<file path="src/rtl/i2c_temp_responder_if.sv">
// I2C bus pins between the thermostat master and the emulated temperature sensor.
// The target only ever pulls SDA low (open-drain), so it exposes an output-enable.
interface i2c_temp_responder_if;
  logic scl;
  logic sda_in;
  logic sda_oe;

  modport master (output scl, output sda_in, input sda_oe);
  modport slave  (input scl, input sda_in, output sda_oe);
endinterface

</file>
<file path="src/rtl/i2c_temp_responder.sv">
// I2C target emulating the board temperature sensor: register-pointer writes, auto-increment
// reads of a coherent temperature snapshot, config register at 0x03 and an ID register at 0x0B.
module i2c_temp_responder #(
  parameter logic [6:0]  DEV_ADDR    = 7'h4B,
  parameter logic [7:0]  ID_VALUE    = 8'hCB,
  parameter int unsigned SYNC_STAGES = 2
) (
  input  logic                  clk,
  input  logic                  reset,
  i2c_temp_responder_if.slave   bus,
  input  logic [15:0]           temp_value,
  output logic                  busy,
  output logic [7:0]            config_reg
);

  localparam int unsigned CNT_W  = 4;
  localparam int unsigned BYTE_W = 8;

  typedef enum logic [2:0] {
    S_IDLE,
    S_ADDR,
    S_ADDR_ACK,
    S_RX,
    S_RX_ACK,
    S_TX,
    S_TX_ACK,
    S_IGNORE
  } state_e;

  state_e                 state_q, state_d;
  logic [SYNC_STAGES-1:0] scl_sync_q, sda_sync_q;
  logic                   scl_prev_q, sda_prev_q;
  logic [CNT_W-1:0]       bit_cnt_q, bit_cnt_d;
  logic [BYTE_W-1:0]      shreg_q, shreg_d;
  logic [BYTE_W-1:0]      txsh_q, txsh_d;
  logic [BYTE_W-1:0]      ptr_q, ptr_d;
  logic [15:0]            shadow_q, shadow_d;
  logic [BYTE_W-1:0]      cfg_q, cfg_d;
  logic                   sda_oe_q, sda_oe_d;
  logic                   busy_q, busy_d;
  logic                   rw_q, rw_d;
  logic                   first_q, first_d;
  logic                   ack_q, ack_d;

  logic scl_s_c, sda_s_c;
  logic scl_rise_c, scl_fall_c, start_c, stop_c;

  // Synchronized levels and bus events derived from the history flop.
  assign scl_s_c    = scl_sync_q[SYNC_STAGES-1];
  assign sda_s_c    = sda_sync_q[SYNC_STAGES-1];
  assign scl_rise_c = scl_s_c & ~scl_prev_q;
  assign scl_fall_c = ~scl_s_c & scl_prev_q;
  assign start_c    = scl_s_c & scl_prev_q & sda_prev_q & ~sda_s_c;
  assign stop_c     = scl_s_c & scl_prev_q & ~sda_prev_q & sda_s_c;

  // Read-side register map.
  function automatic logic [7:0] rd_byte(input logic [7:0] ptr, input logic [15:0] shadow,
                                         input logic [7:0] cfg);
    case (ptr)
      8'h00:   rd_byte = shadow[15:8];
      8'h01:   rd_byte = shadow[7:0];
      8'h03:   rd_byte = cfg;
      8'h0B:   rd_byte = ID_VALUE;
      default: rd_byte = 8'h00;
    endcase
  endfunction

  always_ff @(posedge clk) begin
    if (!reset) begin
      scl_sync_q <= '1;
      sda_sync_q <= '1;
      scl_prev_q <= 1'b1;
      sda_prev_q <= 1'b1;
      state_q    <= S_IDLE;
      bit_cnt_q  <= '0;
      shreg_q    <= '0;
      txsh_q     <= '0;
      ptr_q      <= '0;
      shadow_q   <= '0;
      cfg_q      <= '0;
      sda_oe_q   <= 1'b0;
      busy_q     <= 1'b0;
      rw_q       <= 1'b0;
      first_q    <= 1'b0;
      ack_q      <= 1'b0;
    end else begin
      scl_sync_q <= {scl_sync_q[SYNC_STAGES-2:0], bus.scl};
      sda_sync_q <= {sda_sync_q[SYNC_STAGES-2:0], bus.sda_in};
      scl_prev_q <= scl_s_c;
      sda_prev_q <= sda_s_c;
      state_q    <= state_d;
      bit_cnt_q  <= bit_cnt_d;
      shreg_q    <= shreg_d;
      txsh_q     <= txsh_d;
      ptr_q      <= ptr_d;
      shadow_q   <= shadow_d;
      cfg_q      <= cfg_d;
      sda_oe_q   <= sda_oe_d;
      busy_q     <= busy_d;
      rw_q       <= rw_d;
      first_q    <= first_d;
      ack_q      <= ack_d;
    end
  end

  always_comb begin
    state_d   = state_q;
    bit_cnt_d = bit_cnt_q;
    shreg_d   = shreg_q;
    txsh_d    = txsh_q;
    ptr_d     = ptr_q;
    shadow_d  = shadow_q;
    cfg_d     = cfg_q;
    sda_oe_d  = sda_oe_q;
    busy_d    = busy_q;
    rw_d      = rw_q;
    first_d   = first_q;
    ack_d     = ack_q;

    if (stop_c) begin
      state_d  = S_IDLE;
      sda_oe_d = 1'b0;
      busy_d   = 1'b0;
    end else if (start_c) begin
      state_d   = S_ADDR;
      bit_cnt_d = '0;
      sda_oe_d  = 1'b0;
    end else begin
      case (state_q)
        S_IDLE: ;

        S_ADDR: begin
          if (scl_rise_c) begin
            shreg_d   = {shreg_q[6:0], sda_s_c};
            bit_cnt_d = bit_cnt_q + 4'd1;
          end else if (scl_fall_c && bit_cnt_q == 4'd8) begin
            if (shreg_q[7:1] == DEV_ADDR) begin
              state_d  = S_ADDR_ACK;
              busy_d   = 1'b1;
              sda_oe_d = 1'b1;
              rw_d     = shreg_q[0];
            end else begin
              state_d  = S_IGNORE;
              busy_d   = 1'b0;
              sda_oe_d = 1'b0;
            end
          end
        end

        S_ADDR_ACK: begin
          if (scl_fall_c) begin
            bit_cnt_d = '0;
            if (rw_q) begin
              // Snapshot once per read burst so MSB/LSB come from the same sample.
              state_d  = S_TX;
              shadow_d = temp_value;
              txsh_d   = rd_byte(ptr_q, temp_value, cfg_q);
              sda_oe_d = ~txsh_d[7];
            end else begin
              state_d  = S_RX;
              first_d  = 1'b1;
              sda_oe_d = 1'b0;
            end
          end
        end

        S_RX: begin
          if (scl_rise_c) begin
            shreg_d   = {shreg_q[6:0], sda_s_c};
            bit_cnt_d = bit_cnt_q + 4'd1;
          end else if (scl_fall_c && bit_cnt_q == 4'd8) begin
            state_d  = S_RX_ACK;
            sda_oe_d = 1'b1;
            if (first_q) begin
              ptr_d   = shreg_q;
              first_d = 1'b0;
            end else begin
              if (ptr_q == 8'h03) cfg_d = shreg_q;
              ptr_d = ptr_q + 8'd1;
            end
          end
        end

        S_RX_ACK: begin
          if (scl_fall_c) begin
            state_d   = S_RX;
            sda_oe_d  = 1'b0;
            bit_cnt_d = '0;
          end
        end

        S_TX: begin
          if (scl_rise_c) begin
            bit_cnt_d = bit_cnt_q + 4'd1;
          end else if (scl_fall_c) begin
            if (bit_cnt_q == 4'd8) begin
              state_d  = S_TX_ACK;
              sda_oe_d = 1'b0;
              ack_d    = 1'b0;
            end else begin
              txsh_d   = {txsh_q[6:0], 1'b0};
              sda_oe_d = ~txsh_q[6];
            end
          end
        end

        S_TX_ACK: begin
          if (scl_rise_c) begin
            if (sda_s_c) begin
              state_d = S_IGNORE;
              busy_d  = 1'b0;
            end else begin
              ack_d = 1'b1;
              ptr_d = ptr_q + 8'd1;
            end
          end else if (scl_fall_c && ack_q) begin
            state_d   = S_TX;
            bit_cnt_d = '0;
            txsh_d    = rd_byte(ptr_q, shadow_q, cfg_q);
            sda_oe_d  = ~txsh_d[7];
          end
        end

        S_IGNORE: sda_oe_d = 1'b0;

        default: begin
          state_d  = S_IDLE;
          sda_oe_d = 1'b0;
          busy_d   = 1'b0;
        end
      endcase
    end
  end

  assign bus.sda_oe = sda_oe_q;
  assign busy       = busy_q;
  assign config_reg = cfg_q;

endmodule
</file>
<file path="src/flat_wrapper.sv">
// flat-port wrapper written by rule: the top's interface ports become plain ports
module i2c_temp_responder_flat 
#(
  parameter logic [6:0]  DEV_ADDR    = 7'h4B,
  parameter logic [7:0]  ID_VALUE    = 8'hCB,
  parameter int unsigned SYNC_STAGES = 2
)
  (clk, reset, temp_value, busy, config_reg, bus_scl, bus_sda_in, bus_sda_oe);
  i2c_temp_responder_if bus_i ();
  input  logic clk;
  input  logic reset;
  input  logic [15:0] temp_value;
  output logic busy;
  output logic [7:0] config_reg;
  input wire logic [$bits(bus_i.scl)-1:0] bus_scl;
  input wire logic [$bits(bus_i.sda_in)-1:0] bus_sda_in;
  output wire logic [$bits(bus_i.sda_oe)-1:0] bus_sda_oe;
  assign bus_i.scl = bus_scl;
  assign bus_i.sda_in = bus_sda_in;
  assign bus_sda_oe = bus_i.sda_oe;
  i2c_temp_responder #(.DEV_ADDR(DEV_ADDR), .ID_VALUE(ID_VALUE), .SYNC_STAGES(SYNC_STAGES)) u_core (.clk(clk), .reset(reset), .bus(bus_i), .temp_value(temp_value), .busy(busy), .config_reg(config_reg));
endmodule
</file>
<file path="config.mk">
export PLATFORM = ihp-sg13g2
export DESIGN_NAME = i2c_temp_responder_flat
export DESIGN_NICKNAME = d
export VERILOG_FILES = /design/src/rtl/i2c_temp_responder_if.sv /design/src/rtl/i2c_temp_responder.sv /design/src/flat_wrapper.sv
export SDC_FILE = /design/constraint.sdc
export NUM_CORES = 1
export LEC_CHECK = 0
export ABC_CLOCK_PERIOD_IN_PS = 2700
export BUFFER_PORTS_ARGS = -buffer_cell sg13g2_buf_2
export CORE_MARGIN = 20
export CORE_UTILIZATION = 25
export CTS_CLUSTER_SIZE = 8
export DETAILED_ROUTE_END_ITERATION = 12
export HOLD_SLACK_MARGIN = 0.15
export PLACE_DENSITY = 0.48
export SYNTH_ARGS = -nofsm -noshare
export SYNTH_HDL_FRONTEND = slang
export SYNTH_SLANG_ARGS = --single-unit
</file>
<file path="constraint.sdc">
create_clock -name clk -period 2.7 [get_ports clk]
set_input_delay 0.54 -clock clk [delete_from_list [all_inputs] [get_ports clk]]
set_output_delay 0.54 -clock clk [all_outputs]
set_load 0.1 [all_outputs]
</file>
==> flow_summary_export.csv, run 1 <==
group,metric,value,unit
sta,rsz0062_at_grt,"no",
power,power.leakage,1326,nW
floorplanning,die_h,215.1,um
logic_synthesis,yosysTopAreaCell,"dfrbpq_1",
routing,drc_errors,0,
global_route,grt_pass1_vias,3834,
sta,worstMarginPinSlew,643.5,ps
sta,finalClockSkew,3.498,ps
routing,finalWirelength,16460,um
sta,setup_viol,0,
logic_synthesis,synthTopCellsByArea,"dfrbpq_1, mux2_1, nand2_1",
run_status,violations,"fanout limit",
floorplanning,die_w,215.1,um
clocking,htreeDepth,4,
global_route,grt_pass1_wl,25500,um
sta,hold_viol,0,
finish,antennaDiodeCount,0,
logic_synthesis,synthCells,510,
routing,first_pass_iters,4,
critical_path,start_kind,"flop",
logic_synthesis,synth-main-ff-cell,"dfrbpq_1",
global_route,grt_overflow,0,
floorplanning,start_util,25.79,%
routing,vias,3817,
placement,placedCellCount,599,
clocking,cts_tree,"done",
clocking,clk_latency,300,ps
finish,drive_gt1_share,9.033,%
run_status,outcome,"complete, but fails checks",
finish,largest_reg_flops,16,
finish,postLayoutCoreUtil,30.41,%
logic_synthesis,ys_seq_area_share,41.54,%
routing,wl_per_cell,26.09,um
clocking,cts_made_buffers,17,
logic_synthesis,synth_common_cells,"dfrbpq_1, nand2_1, a21oi_1",
logic_synthesis,synth.most_common_cell,"dfrbpq_1",
clocking,clock-sinks,65,
logic_synthesis,ys_ff_latch,65,
placement,gp_congestion,0.4893,
finish,multi_input_area,0.003890,mm2
logic_synthesis,netlist_area,0.007666,mm2
power,total_power,2.679,mW
logic_synthesis,avgSynthCellArea,15.03,um2
floorplanning,rows,45,
logic_synthesis,yosysWarningCount,1,
sta,finalCriticalPeriod,1742,ps
finish,top_register,"u_core.shadow_q",
worst_hold_path,hp-class,"flop to flop",
finish,register_area,0.003184,mm2
clocking,clockRootBuffer,"buf_8",
sta,finalCritPeriodShare,64.51,%
routing,initialDrtViolationCount,171,
sta,slew_headroom,74.34,%
sta,tns,0,ps
power,vdd_drop_max,10070,uV
critical_path,arrival,1930,ps
clocking,cts_resized,0,
clocking,cts_setup_buffers,0,
clocking,cts_buffer_depth,2,
finish,filler_cell_count,2032,
global_route,antenna_found_initial,0,
critical_path,worstSetupPathType,"flop to flop",
sta,final_max_slew_viol_count,0,
finish,syn2layout_area_growth,17.89,%
floorplanning,core-area,0.02972,mm2
sta,fanout_violations,1,
logic_synthesis,synth.distinct_cells,36,
job,cap_violations,0,
global_route,track_usage,4.938,%
critical_path,cp-end-kind,"flop",
sta,max_freq,574.1,MHz
finish,nets,638,
placement,port_buffers,29,
floorplanning,dieArea,0.04627,mm2
floorplanning,nWellTaps,0,
critical_path,cp_max_fo,8,
clocking,postCtsHoldBufs,0,
placement,dpl.hpwl,12910,um
floorplanning,ios,30,
global_route,grt_max_degree,17,
sta,hold_ws,267.2,ps
clocking,clkTransAtPathRegs,30,ps
power,power_density,296.5,mW/mm2
logic_synthesis,netlist.area_leader.share,41.54,%
critical_path,ff2ff_setup_slack,960,ps
routing,avgViaCountPerCell,6.049,
finish,stdcell_count,631,
critical_path,required,2880,ps
routing,ant_nets,0,
[worst max-delay path, cell delays in order (launching register included)]
cell and delay (ps):
dfrbpq_1 280, nand2b_2 180, nor3_2 230, nand4_1 590, mux2_1 250, and2_1 90
[kinds of logic after synthesis]
family                    after synthesis  synth area share [%]
AOI/OAI and AO/OA                     128                 17.27
xor gates and xnor gates                1                0.1894
buffers and inverters                  64                 7.622
DFF                                    65                 41.54
muxes                                  27                 6.391
other                                   1               0.09468
and+or+nand+nor                       224                 26.89
[final cells by class]
cell class                 instances  area share, %
tie                               65          5.220
clock buffer                      17          8.292
clock inverter                    15         0.9034
multi-input combinational        380          43.04
timing repair buffer              67          5.963
inverter                          22          1.345
sequential                        65          35.23
[stage by stage]
step           setup WS [ps]  instance area, um2
2_1_floorplan           1518                8130
3_3_place_gp           938.9                8207
3_5_place_dp           926.5                8207
4_1_cts                933.8                9038
5_1_grt                788.6                9038
6_report               958.2                9038
[cell usage in the layout (no fill, tap or decap), types with 2 or more instances in the layout]
| cell type | count |
|---|---|
| dfrbpq_1 | 65 |
| tiehi | 65 |
| nand2_1 | 64 |
| a21oi_1 | 48 |
| buf_1 | 38 |
| and2_1 | 36 |
| inv_1 | 36 |
| o21ai_1 | 32 |
| buf_2 | 29 |
| mux2_1 | 27 |
| nor2_1 | 25 |
| a22oi_1 | 20 |
| buf_16 | 16 |
| nand2b_1 | 15 |
| a221oi_1 | 14 |
| a21o_1 | 14 |
| nor3_1 | 10 |
| nor2b_1 | 9 |
| nand3_1 | 9 |
| or2_1 | 8 |
| nand3b_1 | 8 |
| nand4_1 | 6 |
| and3_1 | 6 |
| and4_1 | 6 |
| nor4_1 | 6 |
| or4_1 | 4 |
| nor3_2 | 4 |
| nand2_2 | 2 |
| or3_1 | 2 |
[per-layer routing]
metal   track usage, %  routed length [um]
Metal4               0                 362
Metal5               0                   3
Metal3           8.254                7652
Metal2           11.87                8443
[worst paths after layout]
path                                                       from                                 to  cells past startpoint
worst max-delay path               u_core.scl_prev_q$_SDFF_PN1_  u_core.config_reg[5]$_SDFFE_PN0P_                      5
worst min-delay path            u_core.sda_sync_q[0]$_SDFF_PN1_    u_core.sda_sync_q[1]$_SDFF_PN1_                      1
worst max register to register     u_core.scl_prev_q$_SDFF_PN1_  u_core.config_reg[5]$_SDFFE_PN0P_                      5
worst min register to register  u_core.sda_sync_q[0]$_SDFF_PN1_    u_core.sda_sync_q[1]$_SDFF_PN1_                      1
[report_power, final]
part / total (mW) / internal, mW / switching (mW)
Combinational: 0.0813 / 0.0275 / 0.0538
Clock: 1.29 / 0.903 / 0.389
Sequential: 1.30 / 1.30 / 0.00353
Total: 2.68 / 2.23 / 0.446
Note: power is estimated with default switching activity, not from simulation.
==> run 2: changes to the inputs <==
--- a/config.mk
+++ b/config.mk
@@ -5,14 +5,14 @@
 export SDC_FILE = /design/constraint.sdc
 export NUM_CORES = 1
 export LEC_CHECK = 0
-export ABC_CLOCK_PERIOD_IN_PS = 2700
+export ABC_CLOCK_PERIOD_IN_PS = 1400
 export BUFFER_PORTS_ARGS = -buffer_cell sg13g2_buf_2
 export CORE_MARGIN = 20
 export CORE_UTILIZATION = 25
 export CTS_CLUSTER_SIZE = 8
 export DETAILED_ROUTE_END_ITERATION = 12
 export HOLD_SLACK_MARGIN = 0.15
-export PLACE_DENSITY = 0.48
+export PLACE_DENSITY = 0.49
 export SYNTH_ARGS = -nofsm -noshare
 export SYNTH_HDL_FRONTEND = slang
 export SYNTH_SLANG_ARGS = --single-unit
==> constraint.sdc (replaced) <==
create_clock -name clk -period 1.4 [get_ports clk]
set_input_delay 0.28 -clock clk [delete_from_list [all_inputs] [get_ports clk]]
set_output_delay 0.28 -clock clk [all_outputs]
set_load 0.1 [all_outputs]
==> flow_summary_export.csv, run 2 (same netlist as run 1, synthesis figures left out) <==
group,metric,value,unit
sta,setup_viol,0,
placement,dpl.hpwl,13460,um
global_route,track_usage,5.072,%
sta,finalClockSkew,4.475,ps
global_route,grt_pass1_vias,4061,
critical_path,critical_path_buf_inv_count,2,
critical_path,required,1580,ps
clocking,clock-sinks,65,
sta,worstMarginPinSlew,328.5,ps
floorplanning,die_h,215.1,um
finish,largest_reg_flops,16,
critical_path,cp_max_fo,7,
finish,syn2layout_area_growth,23.91,%
finish,top_register,"u_core.shadow_q",
sta,max_freq,774.9,MHz
critical_path,start_kind,"flop",
routing,first_pass_iters,4,
sta,rsz0062_at_grt,"no",
routing,wl_per_cell,24.87,um
critical_path,arrival,1470,ps
floorplanning,nWellTaps,0,
power,vdd_drop_max,18930,uV
global_route,grt_pass1_wl,26480,um
critical_path,slowest_stage,"or4_1",
floorplanning,ios,30,
floorplanning,core-area,0.02972,mm2
placement,gp_congestion,0.4857,
critical_path,crit_family,"simple AND/OR/NAND/NOR gates",
floorplanning,die_w,215.1,um
job,cap_violations,0,
sta,final_max_slew_viol_count,0,
sta,fin_ws,109.5,ps
finish,nets,682,
finish,register_area,0.003184,mm2
sta,finalCritPeriodShare,92.18,%
clocking,cts_made_buffers,17,
run_status,violations,"fanout limit",
sta,tns,0,ps
sta,slew_headroom,86.90,%
clocking,htreeDepth,4,
power,power_density,544.4,mW/mm2
finish,filler_cell_count,2004,
clocking,clockRootBuffer,"buf_8",
clocking,cts_tree,"done",
global_route,grt_overflow,0,
finish,layout_common_cells,"dfrbpq_1, tiehi, nand2_1",
routing,initialDrtViolationCount,206,
sta,finalCriticalPeriod,1290,ps
critical_path,cp-end-kind,"flop",
routing,vias,3978,
routing,finalWirelength,16790,um
routing,ant_nets,0,
global_route,antenna_found_initial,0,
finish,antennaDiodeCount,0,
power,power.leakage,1302,nW
critical_path,worstSetupPathType,"flop to flop",
finish,multi_input_area,0.003901,mm2
critical_path,path_cells,"nand2b_2 > or4_1 > a22oi_1 > buf_2 > buf_1 > and3_1 > or2_1",
clocking,clk_latency,300,ps
critical_path,cpPeakStageDelay,230,ps
routing,avgViaCountPerCell,5.893,
routing,drc_errors,0,
placement,pre_cts_ws,3.417,ps
worst_hold_path,hp-class,"input pin to flop",
placement,port_buffers,29,
clocking,clkTransAtPathRegs,30,ps
sta,hold_viol,0,
finish,drive_gt1_share,11.70,%
floorplanning,start_util,25.79,%
global_route,grt_max_degree,17,
clocking,cts_buffer_depth,2,
floorplanning,rows,45,
run_status,outcome,"complete, but fails checks",
floorplanning,dieArea,0.04627,mm2
sta,fanout_violations,1,
-- run 2: path summary, 6_finish.rpt --
kind | startpoint | to | slack [ps] | depth (start not counted)
setup reg to reg | u_core.scl_sync_q[1]$_SDFF_PN1_ | u_core.ptr_q[1]$_SDFFE_PN0P_ | 110 | 7
setup / recovery | u_core.scl_sync_q[1]$_SDFF_PN1_ | u_core.ptr_q[1]$_SDFFE_PN0P_ | 110 | 7
hold / removal | temp_value[5] | u_core.shadow_q[5]$_SDFFE_PN0P_ | 170 | 3
hold reg to reg | u_core.sda_sync_q[0]$_SDFF_PN1_ | u_core.sda_sync_q[1]$_SDFF_PN1_ | 260 | 1
-- run 2: final cells by class --
cell class / count / share of cell area, %
multi-input combinational: 380 / 41.07
sequential: 65 / 33.52
timing repair buffer: 111 / 10.39
clock buffer: 17 / 7.889
tie: 65 / 4.967
inverter: 22 / 1.299
clock inverter: 15 / 0.8596
-- run 2: power by group --
group | switching (mW) | internal, mW
clock | 0.734 | 1.74
combinational | 0.107 | 0.0724
sequential | 0.00587 | 2.51
-- run 2: what timing repair did --
item,CTS,global route
pin swaps,1,4
endpoints found under the setup margin,3,18
setup buffers,2,6
endpoints found under the hold margin,10,0
hold buffers,10,0
resized for setup,0,8
-- run 2: worst min-delay path, stage by stage --
cell and delay, ps:
buf_2 60, nand2_1 30, a21oi_1 50
-- run 2: metal layers --
metal	GRT usage [%]	vias up	routed length (um)	share of wire [%]
Metal5	0	-	20	0.12
Metal3	8.645	85	7892	47
Metal4	0.1061	2	520	3.1
Metal1	-	2093	-	-
Metal2	11.87	1798	8354	50
-- run 2: stage by stage --
stage          instances  total power [mW]  util (%)  hold WS [ps]  instance area, um2
6_report             675             5.171     31.96         171.2                9498
5_1_grt              675             5.333     31.96         162.1                9498
4_1_cts              669             5.212     31.72         150.6                9426
3_5_place_dp         625             2.697     28.32         255.0                8415
3_3_place_gp         625             2.697     28.32         258.7                8415
2_1_floorplan        574             2.644         -         252.6                8130
==> run 3: changes to the inputs <==
--- a/config.mk
+++ b/config.mk
@@ -12,7 +12,7 @@
 export CTS_CLUSTER_SIZE = 8
 export DETAILED_ROUTE_END_ITERATION = 12
 export HOLD_SLACK_MARGIN = 0.15
-export PLACE_DENSITY = 0.49
+export PLACE_DENSITY = 0.45
 export SYNTH_ARGS = -nofsm -noshare
 export SYNTH_HDL_FRONTEND = slang
 export SYNTH_SLANG_ARGS = --single-unit
==> flow_summary_export.csv, run 3 (same netlist as run 1, synthesis figures left out) <==
group,metric,value,unit
routing,finalWirelength,17300,um
sta,slew_headroom,87.55,%
clocking,clk_latency,310,ps
floorplanning,die_w,215.1,um
placement,placedCellCount,628,
placement,dpl.hpwl,13540,um
clocking,clkTransAtPathRegs,30,ps
critical_path,path_cells,"or4_1 > nor3_2 > nand4_1 > buf_4 > mux2_1 > and2_1",
critical_path,critical_path_buf_inv_count,1,
finish,antennaDiodeCount,0,
finish,drive_gt1_share,11.14,%
power,clockPowerShare,47.9,%
placement,port_buffers,29,
routing,metal3_length,8061,um
floorplanning,die_h,215.1,um
routing,top_layer,"Metal4",
critical_path,worstSetupPathType,"flop to flop",
global_route,grt_overflow,0,
power,p_sw,0.8592,mW
finish,nets,689,
clocking,clock-sinks,65,
clocking,cts_buffer_depth,2,
finish,filler_cell_count,1988,
routing,ant_nets,0,
routing,initialDrtViolationCount,216,
critical_path,cp_max_fo,8,
floorplanning,dieArea,0.04627,mm2
finish,largest_reg_flops,16,
power,power_density,538.2,mW/mm2
critical_path,slowest_stage,"or4_1",
routing,avgViaCountPerCell,5.911,
worst_hold_path,hp-class,"input pin to flop",
critical_path,arrival,1500,ps
floorplanning,ios,30,
finish,syn2layout_area_growth,25.94,%
global_route,antenna_found_initial,0,
floorplanning,core-area,0.02972,mm2
clocking,clockRootBuffer,"buf_8",
critical_path,start_kind,"flop",
sta,worstMarginPinSlew,312.1,ps
sta,fanout_violations,1,
floorplanning,rows,45,
finish,multi_input_area,0.003901,mm2
power,p_comb_share,3.7,%
finish,postLayoutCoreUtil,32.48,%
power,power.leakage,1299,nW
clocking,cts_tree,"done",
routing,drc_errors,0,
critical_path,ff2ff_setup_slack,90,ps
routing,first_pass_iters,4,
run_status,violations,"fanout limit",
routing,wl_per_cell,25.37,um
global_route,track_usage,5.225,%
floorplanning,nWellTaps,0,
run_status,outcome,"complete, but fails checks",
sta,finalClockSkew,13.92,ps
critical_path,required,1590,ps
finish,stdcell_count,682,
placement,gp_congestion,0.4963,
finish,layout_common_cells,"dfrbpq_1, tiehi, nand2_1",
routing,vias,4031,
critical_path,cp-end-kind,"flop",
routing,drt-metal2-wl,8694,um
sta,final_max_slew_viol_count,0,
sta,hold_ws,226.0,ps
floorplanning,start_util,25.79,%
sta,rsz0062_at_grt,"yes",
critical_path,cpPeakStageDelay,280,ps
critical_path,crit_family,"simple AND/OR/NAND/NOR gates",
clocking,htreeDepth,4,
clocking,cts_made_buffers,17,
sta,finalCritPeriodShare,93.60,%
sta,hold_viol,0,
sta,finalCriticalPeriod,1310,ps
routing,dr_wl_metal4,545,um
global_route,grt_max_degree,17,
power,p_seq_share,48.4,%
power,vdd_drop_max,12010,uV
power,switching_share,16.54,%
finish,top_register,"u_core.shadow_q",
global_route,grt_pass1_vias,4164,
global_route,grt_pass1_wl,26910,um
sta,max_freq,763.1,MHz
sta,setup_viol,0,
finish,register_area,0.003184,mm2
job,cap_violations,0,
power,internal_power,4.336,mW
run 3: cell count changes in the layout (fill, tap and decap cells not counted), sizes merged:
cell / before / now
dlygate4sd3: 10 / 18
buf: 118 / 117
run 3: final timing paths:
kind	start	end	cells after the start
min	reset	u_core.rw_q$_SDFFE_PN0P_	2
max reg2reg	u_core.ptr_q[2]$_SDFFE_PN0P_	u_core.config_reg[0]$_SDFFE_PN0P_	6
max	u_core.ptr_q[2]$_SDFFE_PN0P_	u_core.config_reg[0]$_SDFFE_PN0P_	6
min reg2reg	u_core.scl_sync_q[0]$_SDFF_PN1_	u_core.scl_sync_q[1]$_SDFF_PN1_	1
run 3: power groups by stage:
stage | Clock [mW] | Sequential, mW | Combinational [mW]
5_1_grt | 2.65 | 2.51 | 0.215
4_1_cts | 2.55 | 2.51 | 0.182
2_1_floorplan | 0 | 2.54 | 0.104
3_5_place_dp | 0 | 2.54 | 0.159
6_report | 2.49 | 2.52 | 0.194
3_3_place_gp | 0 | 2.54 | 0.160
run 3: metal layers:
| layer | global-route usage (%) | up-vias |
|---|---|---|
| Metal1 | - | 2102 |
| Metal2 | 12.42 | 1831 |
| Metal3 | 8.766 | 98 |
| Metal4 | 0.09649 | 0 |
| Metal5 | 0 | - |
run 3: final cells by class:
type | count | share of cell area, %
multi-input combinational | 380 | 40.41
sequential | 65 | 32.98
timing repair buffer | 118 | 11.84
clock buffer | 17 | 7.762
tie | 65 | 4.886
inverter | 22 | 1.278
clock inverter | 15 | 0.8457
run 3: worst reg2reg max path, stage by stage (launching register included):
cell and delay [ps]:
dfrbpq_1 230, or4_1 280, nor3_2 110, nand4_1 180, buf_4 170, mux2_1 150, and2_1 90
run 3: per-stage QoR:
stage	instance area (um2)	TNS [ps]	total power, mW	setup slack [ps]
after global placement	8464	0	2.697	69.25
after CTS	9507	0	5.244	26.04
after global routing	9654	-5.147	5.378	-5.147
final	9654	0	5.196	89.54
after detailed placement	8464	0	2.697	35.72
after floorplan	8130	0	2.644	243.5
run 3: timing repair:
action / 4_1_cts / 5_1_grt
gates resized for setup: 0 / 7
hold endpoints to repair: 13 / 5
endpoints found under the setup margin: 0 / 11
setup buffers: 0 / 4
hold buffers: 13 / 5
